[config.mk]
export PLATFORM = ihp-sg13g2
export DESIGN_NAME = pic_inta_sequencer
export DESIGN_NICKNAME = d
export VERILOG_FILES = /design/src/rtl/pic_pkg.sv /design/src/rtl/pic_priority_resolver.sv /design/src/rtl/pic_inta_sequencer.sv
export SDC_FILE = /design/constraint.sdc
export NUM_CORES = 1
export LEC_CHECK = 0
export BUFFER_PORTS_ARGS = -buffer_cell sg13g2_buf_2
export CAP_MARGIN = 10
export CORE_MARGIN = 18
export CORE_UTILIZATION = 55
export DETAILED_ROUTE_END_ITERATION = 16
export GPL_ROUTABILITY_DRIVEN = 0
export PLACE_DENSITY = 0.79
export SYNTH_ARGS = -nofsm -noshare
export SYNTH_HDL_FRONTEND = slang
export SYNTH_SLANG_ARGS = --single-unit
[constraint.sdc]
create_clock -name clk -period 1.81 [get_ports clk]
set_input_delay 0.181 -clock clk [delete_from_list [all_inputs] [get_ports clk]]
set_output_delay 0.181 -clock clk [all_outputs]
set_load 0.1 [all_outputs]
[src/rtl/pic_pkg.sv]
// pic_pkg
//   Shared definitions for the 8259 INTA sequencer: FSM state encoding,
//   OCW2 command codes, reset priority and the rotating find-first helper.
package pic_pkg;

    localparam int         N_IRQ      = 8;
    localparam logic [2:0] RST_LOWEST = 3'd7;   // IR0 highest after reset

    typedef enum logic [1:0] {
        ST_IDLE = 2'd0,
        ST_ACK1 = 2'd1,
        ST_GAP  = 2'd2,
        ST_ACK2 = 2'd3
    } state_t;

    // OCW2 {R, SL, EOI}
    localparam logic [2:0] OCW2_NS_EOI   = 3'b001;
    localparam logic [2:0] OCW2_S_EOI    = 3'b011;
    localparam logic [2:0] OCW2_ROT_NS   = 3'b101;
    localparam logic [2:0] OCW2_ROT_S    = 3'b111;
    localparam logic [2:0] OCW2_SET_PRIO = 3'b110;

    // Returns {found, idx}: the first set bit scanning upward from lowest+1,
    // i.e. the highest-ranked request under rotating priority.
    function automatic logic [3:0] rot_first(input logic [7:0] vec, input logic [2:0] lowest);
        logic [3:0] res;
        logic [2:0] idx;
        res = 4'b0;
        // Scan from the lowest rank down so the highest-ranked hit is written last.
        for (int k = 7; k >= 0; k--) begin
            idx = lowest + 3'd1 + 3'(k);
            if (vec[idx]) res = {1'b1, idx};
        end
        return res;
    endfunction

    // rank 0 is the highest priority
    function automatic logic [2:0] rank(input logic [2:0] lvl, input logic [2:0] lowest);
        return lvl - lowest - 3'd1;
    endfunction

endpackage

[src/rtl/pic_priority_resolver.sv]
// pic_priority_resolver
//   Combinational rotating find-first over an 8-bit vector.
//   i_vec    : candidate bits
//   i_lowest : current lowest-priority level
//   o_found  : any bit set
//   o_idx    : highest-ranked set bit (valid when o_found)
module pic_priority_resolver
    import pic_pkg::*;
(
    input  logic [N_IRQ-1:0] i_vec,
    input  logic [2:0]       i_lowest,
    output logic             o_found,
    output logic [2:0]       o_idx
);

    logic [3:0] w_res;

    assign w_res   = rot_first(i_vec, i_lowest);
    assign o_found = w_res[3];
    assign o_idx   = w_res[2:0];

endmodule

[src/rtl/pic_inta_sequencer.sv]
// pic_inta_sequencer
//   8259 control core (single mode, 8086 vectors): IRR latch, priority
//   resolution against IMR/ISR, INT generation, two-pulse INTA FSM, ISR
//   set/clear via INTA, AEOI and OCW2 EOI commands, rotating priority.
//   Inputs : clk, rst (sync, high), irq, ltim, imr, aeoi, rot_aeoi, vec_base,
//            inta_n, eoi_vld, eoi_cmd, eoi_lvl
//   Outputs: int_out, vec_out, vec_oe, irr, isr, lowest_prio
module pic_inta_sequencer
    import pic_pkg::*;
(
    input  logic             clk,
    input  logic             rst,
    input  logic [N_IRQ-1:0] irq,
    input  logic             ltim,
    input  logic [N_IRQ-1:0] imr,
    input  logic             aeoi,
    input  logic             rot_aeoi,
    input  logic [4:0]       vec_base,
    input  logic             inta_n,
    input  logic             eoi_vld,
    input  logic [2:0]       eoi_cmd,
    input  logic [2:0]       eoi_lvl,
    output logic             int_out,
    output logic [7:0]       vec_out,
    output logic             vec_oe,
    output logic [N_IRQ-1:0] irr,
    output logic [N_IRQ-1:0] isr,
    output logic [2:0]       lowest_prio
);

    state_t           r_state, w_state_nxt;
    logic [N_IRQ-1:0] r_irr, r_isr, r_irq_prev;
    logic [N_IRQ-1:0] w_irr_nxt, w_isr_nxt;
    logic [2:0]       r_low, w_low_nxt, r_lvl;
    logic             r_spur, r_inta_prev, r_int, w_int_nxt;
    logic [7:0]       r_vec;
    logic             r_vec_oe;

    logic             w_fall, w_rise, w_grant;
    logic             w_cand_found, w_ceil_found;
    logic [2:0]       w_cand_idx, w_ceil_idx;

    assign w_fall = ~inta_n &  r_inta_prev;
    assign w_rise =  inta_n & ~r_inta_prev;

    pic_priority_resolver u_cand (
        .i_vec    (r_irr & ~imr),
        .i_lowest (r_low),
        .o_found  (w_cand_found),
        .o_idx    (w_cand_idx)
    );

    pic_priority_resolver u_ceil (
        .i_vec    (r_isr),
        .i_lowest (r_low),
        .o_found  (w_ceil_found),
        .o_idx    (w_ceil_idx)
    );

    assign w_grant = (r_state == ST_IDLE) && w_fall && w_cand_found;

    always_comb begin
        w_state_nxt = r_state;
        case (r_state)
            ST_IDLE: if (w_fall) w_state_nxt = ST_ACK1;
            ST_ACK1: if (w_rise) w_state_nxt = ST_GAP;
            ST_GAP:  if (w_fall) w_state_nxt = ST_ACK2;
            ST_ACK2: if (w_rise) w_state_nxt = ST_IDLE;
            default: w_state_nxt = ST_IDLE;
        endcase
    end

    always_comb begin
        w_irr_nxt = ltim ? irq : (irq & (r_irr | ~r_irq_prev));
        // Grant clear beats a same-cycle edge on that bit.
        if (w_grant) w_irr_nxt[w_cand_idx] = 1'b0;
    end

    always_comb begin
        w_isr_nxt = r_isr;
        w_low_nxt = r_low;
        if (r_state == ST_ACK2 && w_rise && aeoi && !r_spur) begin
            w_isr_nxt[r_lvl] = 1'b0;
            if (rot_aeoi) w_low_nxt = r_lvl;
        end
        // EOI is evaluated after AEOI so its rotation wins; the ceiling is
        // taken from r_isr, i.e. before this cycle's INTA1 set.
        if (eoi_vld) begin
            case (eoi_cmd)
                OCW2_NS_EOI:   if (w_ceil_found) w_isr_nxt[w_ceil_idx] = 1'b0;
                OCW2_ROT_NS:   if (w_ceil_found) begin
                                   w_isr_nxt[w_ceil_idx] = 1'b0;
                                   w_low_nxt             = w_ceil_idx;
                               end
                OCW2_S_EOI:    w_isr_nxt[eoi_lvl] = 1'b0;
                OCW2_ROT_S:    begin
                                   w_isr_nxt[eoi_lvl] = 1'b0;
                                   w_low_nxt          = eoi_lvl;
                               end
                OCW2_SET_PRIO: w_low_nxt = eoi_lvl;
                default:       ;
            endcase
        end
        // INTA1 set beats an EOI clear of the same bit.
        if (w_grant) w_isr_nxt[w_cand_idx] = 1'b1;
    end

    // Looking at the next state keeps INT low from the INTA1 cycle on.
    assign w_int_nxt = (w_state_nxt == ST_IDLE) && w_cand_found &&
                       (!w_ceil_found || (rank(w_cand_idx, r_low) < rank(w_ceil_idx, r_low)));

    always_ff @(posedge clk) begin
        if (rst) begin
            r_state     <= ST_IDLE;
            r_irr       <= '0;
            r_isr       <= '0;
            r_irq_prev  <= '0;
            r_low       <= RST_LOWEST;
            r_lvl       <= 3'd7;
            r_spur      <= 1'b0;
            r_inta_prev <= 1'b1;
            r_int       <= 1'b0;
            r_vec       <= 8'h00;
            r_vec_oe    <= 1'b0;
        end else begin
            r_state     <= w_state_nxt;
            r_irr       <= w_irr_nxt;
            r_isr       <= w_isr_nxt;
            r_irq_prev  <= irq;
            r_low       <= w_low_nxt;
            r_inta_prev <= inta_n;
            r_int       <= w_int_nxt;
            if (r_state == ST_IDLE && w_fall) begin
                r_lvl  <= w_cand_found ? w_cand_idx : 3'd7;
                r_spur <= ~w_cand_found;
            end
            if (r_state == ST_GAP && w_fall) begin
                r_vec    <= {vec_base, r_lvl};
                r_vec_oe <= 1'b1;
            end else if (r_state == ST_ACK2 && w_rise) begin
                r_vec_oe <= 1'b0;
            end
        end
    end

    assign int_out     = r_int;
    assign vec_out     = r_vec;
    assign vec_oe      = r_vec_oe;
    assign irr         = r_irr;
    assign isr         = r_isr;
    assign lowest_prio = r_low;

endmodule

Word level (Yosys, flattened, before mapping). Index checks and enable logic that the tools add are counted.

$add $sub $neg: 12. Order comparisons: 17. Eq/ne operators: 8. Mux-type cells: 76. Bitwise operators: 19. Reduce and logical (&&, ||, !) cells: 21.

Operators with widths (number): 4-bit two-way mux (16); 8-bit AND (6); 1-bit binary-select mux with 3-bit select (16); 3-bit by 4-bit < comparator with 1-bit output (second input constant) (12); 8-bit two-way mux (6); 8-bit inverter (6); 1-bit two-way mux (22); 8-bit OR (2); 8-bit case mux with 2 select lines (1); 3-bit two-way mux (5); 3-bit adder (second input constant) (4); 1-bit demux with 3-bit select (4); 3-bit by 1-bit >= comparator with 1-bit output (second input constant) (4); 1-bit logical AND (12); 3-bit == test (second input constant) (3); 2-bit two-way mux (4); 2-bit case mux with 4 select lines (1); 3-bit by 1-bit adder with 3-bit output (second input constant) (2); 3-bit by 2-bit adder with 3-bit output (second input constant) (2); 3-bit case mux with 2 select lines (1); 2-bit OR reduction (3); 3-bit by 1-bit subtractor with 3-bit output (second input constant) (2); 3-bit subtractor (2); 2-bit == test (second input constant) (2); 10 further kinds (15).

Register bits: 44. Input port bits: 34. Output and inout bits: 29. Logic and storage cells: 164.

Logic depth before layout (Yosys ltp). Gate-level depths: netlist (run 1).

Word-level depth: 23. Gate-level depth with buffers: 16. Mapped depth without buffers: 11.

Cells and area by module. Synthesis (run 1) repeated with hierarchy kept, for this count alone.

Cells, all modules: 573. Area total of the unflattened synthesis: 8068.1 um2.

By module, submodules not included: pic_inta_sequencer (instances 1, cells an instance 289, area each 4360.0 um2, seq. area each 2155.5 um2); pic_priority_resolver (instances 2, cells an instance 142, area each 1854.1 um2, seq. area each 0.0 um2).

Worst setup path after synthesis (run 1). Ideal clock, no wire load.

Path kind: flip-flop to flip-flop. From: reg r_low[1] (netlist: lowest_prio[1]). To: reg r_int (netlist: int_out). Setup time: 0.119 ns. Data arrival time: 2.263 ns. Required time: 1.691 ns. Setup slack: -0.572 ns. Cell stages (with the launch flop): 15. Path buffers: 4. Period minus slack after synthesis: 2.382 ns. Cells stage by stage: dfrbpq_1 > buf_8 > and2_2 > buf_8 > xnor2_1 > mux2_1 > buf_4 > or4_1 > o21ai_1 > buf_8 > a22oi_1 > a221oi_1 > nand2b_1 > a21oi_2 > or2_1.

Cells in the longest elaborated chain, start to end: 17. Elaborated cells between the ends (all ways): 65. Those cells by class: add/sub (12); order compare (1); mux (48); reduce/logical (4).

Ends and longest elaborated chain: start: declaration (RTL line pic_inta_sequencer.sv:34) `logic [2:0] r_low, w_low_nxt, r_lvl;`; start signal: assignment (RTL line pic_inta_sequencer.sv:130) `r_low <= w_low_nxt;`; 3-bit by 1-bit adder with 3-bit output (RTL line pic_pkg.sv:31) `idx = lowest + 3'd1 + 3'(k);`; 3-bit adder (RTL line pic_pkg.sv:31); 1-bit binary-select mux with 3-bit select (RTL line pic_pkg.sv:32) `if (vec[idx]) res = {1'b1, idx};`; 1-bit two-way mux (implied by the code) (RTL line pic_pkg.sv:32); 4-bit two-way mux (8 in series) (RTL line pic_pkg.sv:32); 3-bit subtractor (RTL line pic_pkg.sv:39) `return lvl - lowest - 3'd1;`; 3-bit by 1-bit subtractor with 3-bit output (RTL line pic_pkg.sv:39); 3-bit < comparator (RTL line pic_inta_sequencer.sv:110) `(!w_ceil_found || (rank(w_cand_idx, r_low) < rank(w_ceil_idx, r_low)));`; 1-bit logical OR (RTL line pic_inta_sequencer.sv:110); 1-bit logical AND (*) (RTL line pic_inta_sequencer.sv:109) `assign w_int_nxt = (w_state_nxt == ST_IDLE) && w_cand_found &&`; end signal: assignment (RTL line pic_inta_sequencer.sv:132) `r_int <= w_int_nxt;`; end: declaration (RTL line pic_inta_sequencer.sv:35) `logic r_spur, r_inta_prev, r_int, w_int_nxt;`.

Every way passes the cells marked *; elsewhere a longest branch is shown, timed or not. The select of a mux whose other input is x is not followed. A chain may end at the register's enable or synchronous reset.

Final worst setup path (run 1).
From: reg r_low[0] (netlist: lowest_prio[0]). To: reg r_int (netlist: int_out).

Same word-level chain as after synthesis.

==> results of run 1 <==
timing repair:
action | CTS | global route
setup endpoints to repair | 22 | 23
setup buffers | 21 | 11
pin swaps | 24 | 17
resized for setup | 28 | 17
hold buffers | 0 | 0
routing by layer:
layer   routed length, um  vias up
Metal3               7890      377
Metal4               2010        7
Metal2              11000     2482
Metal5                 27        -
Metal1                  -     2696
worst reg2reg max path, delay by kind of cell, from the launching register on:
| kind | cells | stage delay (ns) |
|---|---|---|
| AO/OA/AOI/OAI | 6 | 0.72 |
| buffers and inverters | 4 | 0.42 |
| multiplexers | 2 | 0.33 |
| flip-flops | 1 | 0.23 |
| AND/OR/NAND/NOR | 2 | 0.23 |
power by group through the flow:
stage,Combinational (mW),Clock (mW),Sequential (mW)
detailed placement,1.18,0,1.42
CTS,1.27,0.437,1.40
global route,1.41,0.480,1.41
floorplan,0.749,0,1.52
global placement,1.14,0,1.42
finish,1.32,0.434,1.41
cell usage in the layout (no fill, tap or decap), types with 8 or more instances in the layout:
master / instances
sg13g2_buf_1: 172
sg13g2_buf_2: 98
sg13g2_nand2_1: 64
sg13g2_o21ai_1: 62
sg13g2_a21oi_1: 53
sg13g2_tiehi: 44
sg13g2_nor2_1: 42
sg13g2_nand2b_1: 36
sg13g2_nor2b_1: 30
sg13g2_dfrbpq_1: 26
sg13g2_a22oi_1: 23
sg13g2_mux2_1: 20
sg13g2_inv_1: 19
sg13g2_mux4_1: 19
sg13g2_dfrbpq_2: 18
sg13g2_and2_1: 17
sg13g2_buf_4: 16
sg13g2_a21o_1: 15
sg13g2_a221oi_1: 13
sg13g2_nor3_1: 12
sg13g2_nand3_1: 11
sg13g2_or2_1: 8
cells by family after synthesis:
family	share of synthesized area
flops	0.267
compound gates	0.212
other cells	0.000899
buf+inv	0.0850
mux	0.139
simple gates	0.281
xor+xnor	0.0144
final cells by class:
type	instances	share of cell area
tie cells	44	0.0301
clock inverters	4	0.00205
repair buffers	283	0.233
clock buffers	12	0.0144
multi-input cells	483	0.504
flip-flops and latches	44	0.206
inverters	18	0.0101
cell usage after synthesis, types with 3 or more instances:
cell             count
sg13g2_a21o_1       15
sg13g2_nand3b_1      6
sg13g2_or4_1         3
sg13g2_nor2_1       49
sg13g2_nor2b_1      33
sg13g2_mux2_1       21
sg13g2_a221oi_1     13
sg13g2_buf_2        22
sg13g2_nand3_1      11
sg13g2_and2_1       19
sg13g2_nor4_1        3
sg13g2_a21oi_1      56
sg13g2_nand2_1      68
sg13g2_mux4_1       19
sg13g2_dfrbpq_1     44
sg13g2_inv_1        17
sg13g2_o21ai_1      62
sg13g2_or2_1         8
sg13g2_buf_1        20
sg13g2_xnor2_1       7
sg13g2_buf_4         5
sg13g2_nor3_1       17
sg13g2_buf_8         7
sg13g2_or3_1         3
sg13g2_nand2b_1     37
sg13g2_a22oi_1      23
sg13g2_nand4_1       3
registers in the layout, indices dropped and copies added (netlist names):
register / cells
int_out: 1
irr: 8
isr: 8
lowest_prio: 3
r_inta_prev: 1
r_irq_prev: 8
r_lvl: 3
r_spur: 1
r_state: 2
vec_oe: 1
vec_out: 8
worst paths after layout:
| path | start | slack [ns] | cells past startpoint | endpoint |
|---|---|---|---|---|
| max reg2reg | lowest_prio[0] | -0.23 | 14 | int_out |
| min | irq[7] | 0.11 | 2 | r_irq_prev[7] |
| max | lowest_prio[0] | -0.23 | 14 | int_out |
| min reg2reg | vec_out[0] | 0.31 | 2 | vec_out[0] |
stage by stage:
stage | cell area (um2) | instances | power (mW) | worst slack (ns) | setup TNS, ns
5_1_grt | 10600 | 888 | 3.30 | -0.320 | -5.59
3_3_place_gp | 10000 | 842 | 2.56 | -0.163 | -1.39
3_5_place_dp | 10000 | 842 | 2.60 | -0.258 | -2.42
4_1_cts | 10400 | 878 | 3.11 | -0.151 | -1.71
6_report | 10600 | 888 | 3.16 | -0.232 | -2.56
2_1_floorplan | 8440 | 643 | 2.27 | -0.335 | -1.84
==> metrics, run 1 <==
Ports=63; Metal2 Resource Use GR=0.318; largest net degree at the start of global routing=9; Sequential Area=2190 um2; Initial Util=0.572; Post-Route Utilization=0.751; Max transition margin=0.789; DIE AREA=24700 um2; number of iterations in the first detailed-routing pass=7; RSZ-0062 raised after global routing=true; violation count after the first detailed-routing iteration=roughly 640; Fill cells=629; Routed wire per std cell=approximately 24 um; final critical-path setup slack=-0.232 ns; proportion of total power due to net switching=0.312; all-layer global routing usage=0.114; die outline height=157 um; result of the run=finished with violations; Post-synth top flop=sg13g2_dfrbpq_1; total standard cell area after synthesis=8070 um2; cell type of the slowest stage on the worst timing path=sg13g2_dfrbpq_2; maximum ir drop on the vdd rail=4.65 mV; Fin Clk Skew=0.00744 ns; GR Metal4 Demand/Resource=0.00743; footprint of the multi-input gates=approximately 5300 um2; Crit Path Category=reg2reg; series of cell instances along the critical path=buf_8 -> buf_8 -> mux4_1 -> buf_1 -> mux2_1 -> o21ai_1 -> a22oi_1 -> o21ai_1 -> buf_2 -> o21ai_1 -> a221oi_1 -> nand3b_1 -> a21oi_1 -> or2_1; area of the core=~14000 um2; period utilization=1.13; warnings from Yosys=1; CTS H-tree depth=3; number of flip-flops and latches in the synthesized netlist=44; switching power summed over all nets=983 uW; highest attainable clock frequency=just under 500 MHz; pins over their fanout limit=0; Static Leakage=between 200 and 300 nW; Final Critical Period=2.04 ns; most used routing layer=Metal2; root buffer selected by CTS=sg13g2_buf_4; clock insertion delay at the later pin of the skew report=0.23 ns; initial antenna violation count=0; area overhead of the layout relative to synthesis=31.5%; Mapped Cells=600; final hold viol count=0; Hold Path Class=in2reg; sequential element share of the synthesized area=0.267; PD cells=~300 nW/um2; category of cells accounting for the largest share of critical-path delay=compound AO/OA/AOI/OAI gates; part of the power in the clock network=0.137; internal power=~2.2 mW; Worst Hold Margin=around 0.11 ns; ANT nets after route=0; dpl hpwl=between 15000 and 20000 um; number of different library cells in the post-synthesis netlist=36; sequential fraction of design power=0.446; vias in the first global route=roughly 5300; share of cells above drive strength 1=0.197; aggregate routed wire length=between 20000 and 25000 um; aggregate global routing overflow=0; slowest cell delay on critical path=0.23 ns; number of CTS-inserted buffers=9; Worst setup EP type=flop; standard-cell rows=31; fraction of synthesized cell area taken by the top area cell type=0.267; Worst EP required=~1.9 ns; CP dominant cell by count=sg13g2_o21ai_1; TAP cells=0; maximum fanout count along the critical path=6; Worst Max-Slew Pin Slew=roughly 0.53 ns; Crit path arrival time=about 2.2 ns; mean area per synthesized cell=approximately 13 um2; number of clock sinks=44; Worst setup SP type=flop; clock slew seen by the registers of the worst setup and hold paths=around 0.050 ns; number of nets at the end of the flow=917; detailed-route vias per instance=6.26; maximum root-to-sink buffer count=2; global-route wire length before repair=about 33000 um; number of design rule violations left after detail routing=0; Setup violations, final=22; violations in the final reports=setup timing; Metal3 track utilization from global routing=0.152; clock tree from TritonCTS=built; main area contributors after synthesis=sg13g2_dfrbpq_1, sg13g2_mux4_1, sg13g2_o21ai_1; leading area contributor after synthesis=sg13g2_dfrbpq_1; Max Transition Viols Final=0; I/O Buffers=62; Max Cap Viol=0; Die W=between 150 and 200 um; number of buffers and inverters on the critical path=4; number of inserted diodes=0; relative contribution of combinational cells to total power=0.417; via count=between 5000 and 6000
No activity file was read; power rests on OpenSTA's default activity.
==> run 2, diff against run 1 <==
MAX_ROUTING_LAYER = Metal4   (was default)
==> metrics, run 2 (synthesis gave the netlist of run 1 again) <==
result of the run=finished with violations; violations in the final reports=setup timing; maximum fanout count along the critical path=7; CP dominant cell by count=sg13g2_o21ai_1; number of inserted diodes=0; number of iterations in the first detailed-routing pass=5; Fill cells=approximately 630; clock slew seen by the registers of the worst setup and hold paths=~0.050 ns; Hold Crit Depth=2; Crit Path Category=reg2reg; RSZ-0062 raised after global routing=true; Post-Route Utilization=0.752; Fin Clk Skew=0.00675 ns; period utilization=1.14; via count=roughly 5600; all-layer global routing usage=0.159; Static Leakage=a little under 300 nW; Metal2 Wirelength=11100 um; Sequential Area=about 2200 um2; final critical-path setup slack=-0.247 ns; number of CTS-inserted buffers=9; Worst R2R End=int_out; highest attainable clock frequency=slightly below 500 MHz; series of cell instances along the critical path=buf_8 -> buf_16 -> mux4_1 -> buf_1 -> nand2_1 -> o21ai_1 -> a221oi_1 -> a22oi_1 -> o21ai_1 -> buf_2 -> o21ai_1 -> a221oi_1 -> nand3b_1 -> a21oi_1 -> or2_1; Initial Util=0.572; most frequent cells in the layout=sg13g2_buf_1, sg13g2_buf_2, sg13g2_nand2_1, sg13g2_o21ai_1, sg13g2_a21oi_1; highest metal layer with signal wires=Metal4; worst hold path startpoint=irq[7]; maximum ir drop on the vdd rail=roughly 4.7 mV; aggregate routed wire length=~21000 um; I/O Buffers=just over 60; number of nets at the end of the flow=just over 900; slowest cell delay on critical path=0.23 ns; DIE AREA=between 20000 and 25000 um2; global-route wire length before repair=~33000 um; most frequent standard cell in the layout excluding fill and tap cells=sg13g2_buf_1; area overhead of the layout relative to synthesis=31.6%; Max Transition Viols Final=0; clock tree from TritonCTS=built; die outline height=around 160 um; Ports=63; Max Cap Viol=0; TAP cells=0; aggregate global routing overflow=0; Worst EP required=1.93 ns; final hold viol count=0; initial antenna violation count=0; Worst setup SP type=flop; cell type of the slowest stage on the worst timing path=sg13g2_dfrbpq_2; Max transition margin=0.786; pins over their fanout limit=0; CTS H-tree depth=3; standard-cell rows=31; startpoint of the worst-slack reg-to-reg timing path=lowest_prio[0]; Routed Metal4 length=around 2100 um; Crit path arrival time=2.18 ns; ANT nets after route=0; number of clock sinks=between 40 and 50; maximum root-to-sink buffer count=2; violation count after the first detailed-routing iteration=567; WHS Endpoint=r_irq_prev[7]; dpl hpwl=about 17000 um; Routed wire per std cell=~24 um; wire length on Metal3=~8000 um; Total Power Consumption=~3.2 mW; Hold Path Class=in2reg; number of design rule violations left after detail routing=0; root buffer selected by CTS=sg13g2_buf_4; vias in the first global route=roughly 5300; Die W=~160 um; area of the core=approximately 14000 um2; clock insertion delay at the later pin of the skew report=0.23 ns; Worst Max-Slew Pin Slew=0.537 ns; register-to-register setup slack=-0.25 ns; Worst setup EP type=flop; Setup violations, final=22; worst reg2reg path depth=15; detailed-route vias per instance=~6.3; share of cells above drive strength 1=0.200; footprint of the multi-input gates=5350 um2; largest net degree at the start of global routing=9; cts hold-fix bufs=0; Final Critical Period=2.06 ns; PD cells=approximately 300 nW/um2
==> run 2: changes by cell type in the layout (fill, tap and decap cells not counted), sizes merged <==
| cell | change |
|---|---|
| buf | +1 |
==> run 2: worst max-delay path, delay by kind of cell (launching register included) <==
family	cells	cell delay, ns
AND/OR/NAND/NOR	3	0.28
buffers and inverters	4	0.41
flip-flops	1	0.23
AO/OA/AOI/OAI	7	0.86
multiplexers	1	0.16
==> run 2: layout make-up <==
cell class,count,share of cell area
Inverter,18,0.0101
Multi-Input combinational cell,483,0.504
Timing Repair Buffer,284,0.234
Sequential cell,44,0.206
Tie cell,44,0.0301
Clock buffer,12,0.0143
Clock inverter,4,0.00205
==> run 2: report_power, final <==
part	total (mW)	internal (mW)	switching [mW]
clock network	0.435	0.208	0.227
registers	1.41	1.37	0.0358
logic	1.32	0.596	0.729
total	3.17	2.17	0.992
==> run 2: repair_timing <==
item	4_1_cts	5_1_grt
endpoints found under the hold margin	0	0
gates resized for setup	28	20
setup buffers	21	12
endpoints found under the setup margin	22	23
pin swaps	24	19
==> run 2: routing by layer <==
| layer | vias up | track usage |
|---|---|---|
| Metal5 | - | - |
| Metal4 | 0 | 0.00874 |
| Metal3 | 413 | 0.152 |
| Metal2 | 2504 | 0.317 |
| Metal1 | 2696 | - |
==> run 2: how the worst max path moves through the flow <==
stage,start,end,depth (start not counted)
after global routing,lowest_prio[0],int_out,13
after CTS,lowest_prio[0],int_out,13
after floorplan,lowest_prio[1],int_out,14
final,lowest_prio[0],int_out,15
after global placement,lowest_prio[0],int_out,13
after detailed placement,lowest_prio[1],int_out,12
==> run 2: stage by stage <==
| step | worst slack [ns] | cells | setup TNS, ns | hold WS (ns) | area [um2] |
|---|---|---|---|---|---|
| 6_report | -0.247 | 889 | -2.71 | 0.110 | 10600 |
| 4_1_cts | -0.151 | 878 | -1.71 | 0.105 | 10400 |
| 2_1_floorplan | -0.335 | 643 | -1.84 | 0.279 | 8440 |
| 5_1_grt | -0.329 | 889 | -5.49 | 0.0889 | 10600 |
| 3_5_place_dp | -0.258 | 842 | -2.42 | 0.298 | 10000 |
| 3_3_place_gp | -0.163 | 842 | -1.39 | 0.286 | 10000 |
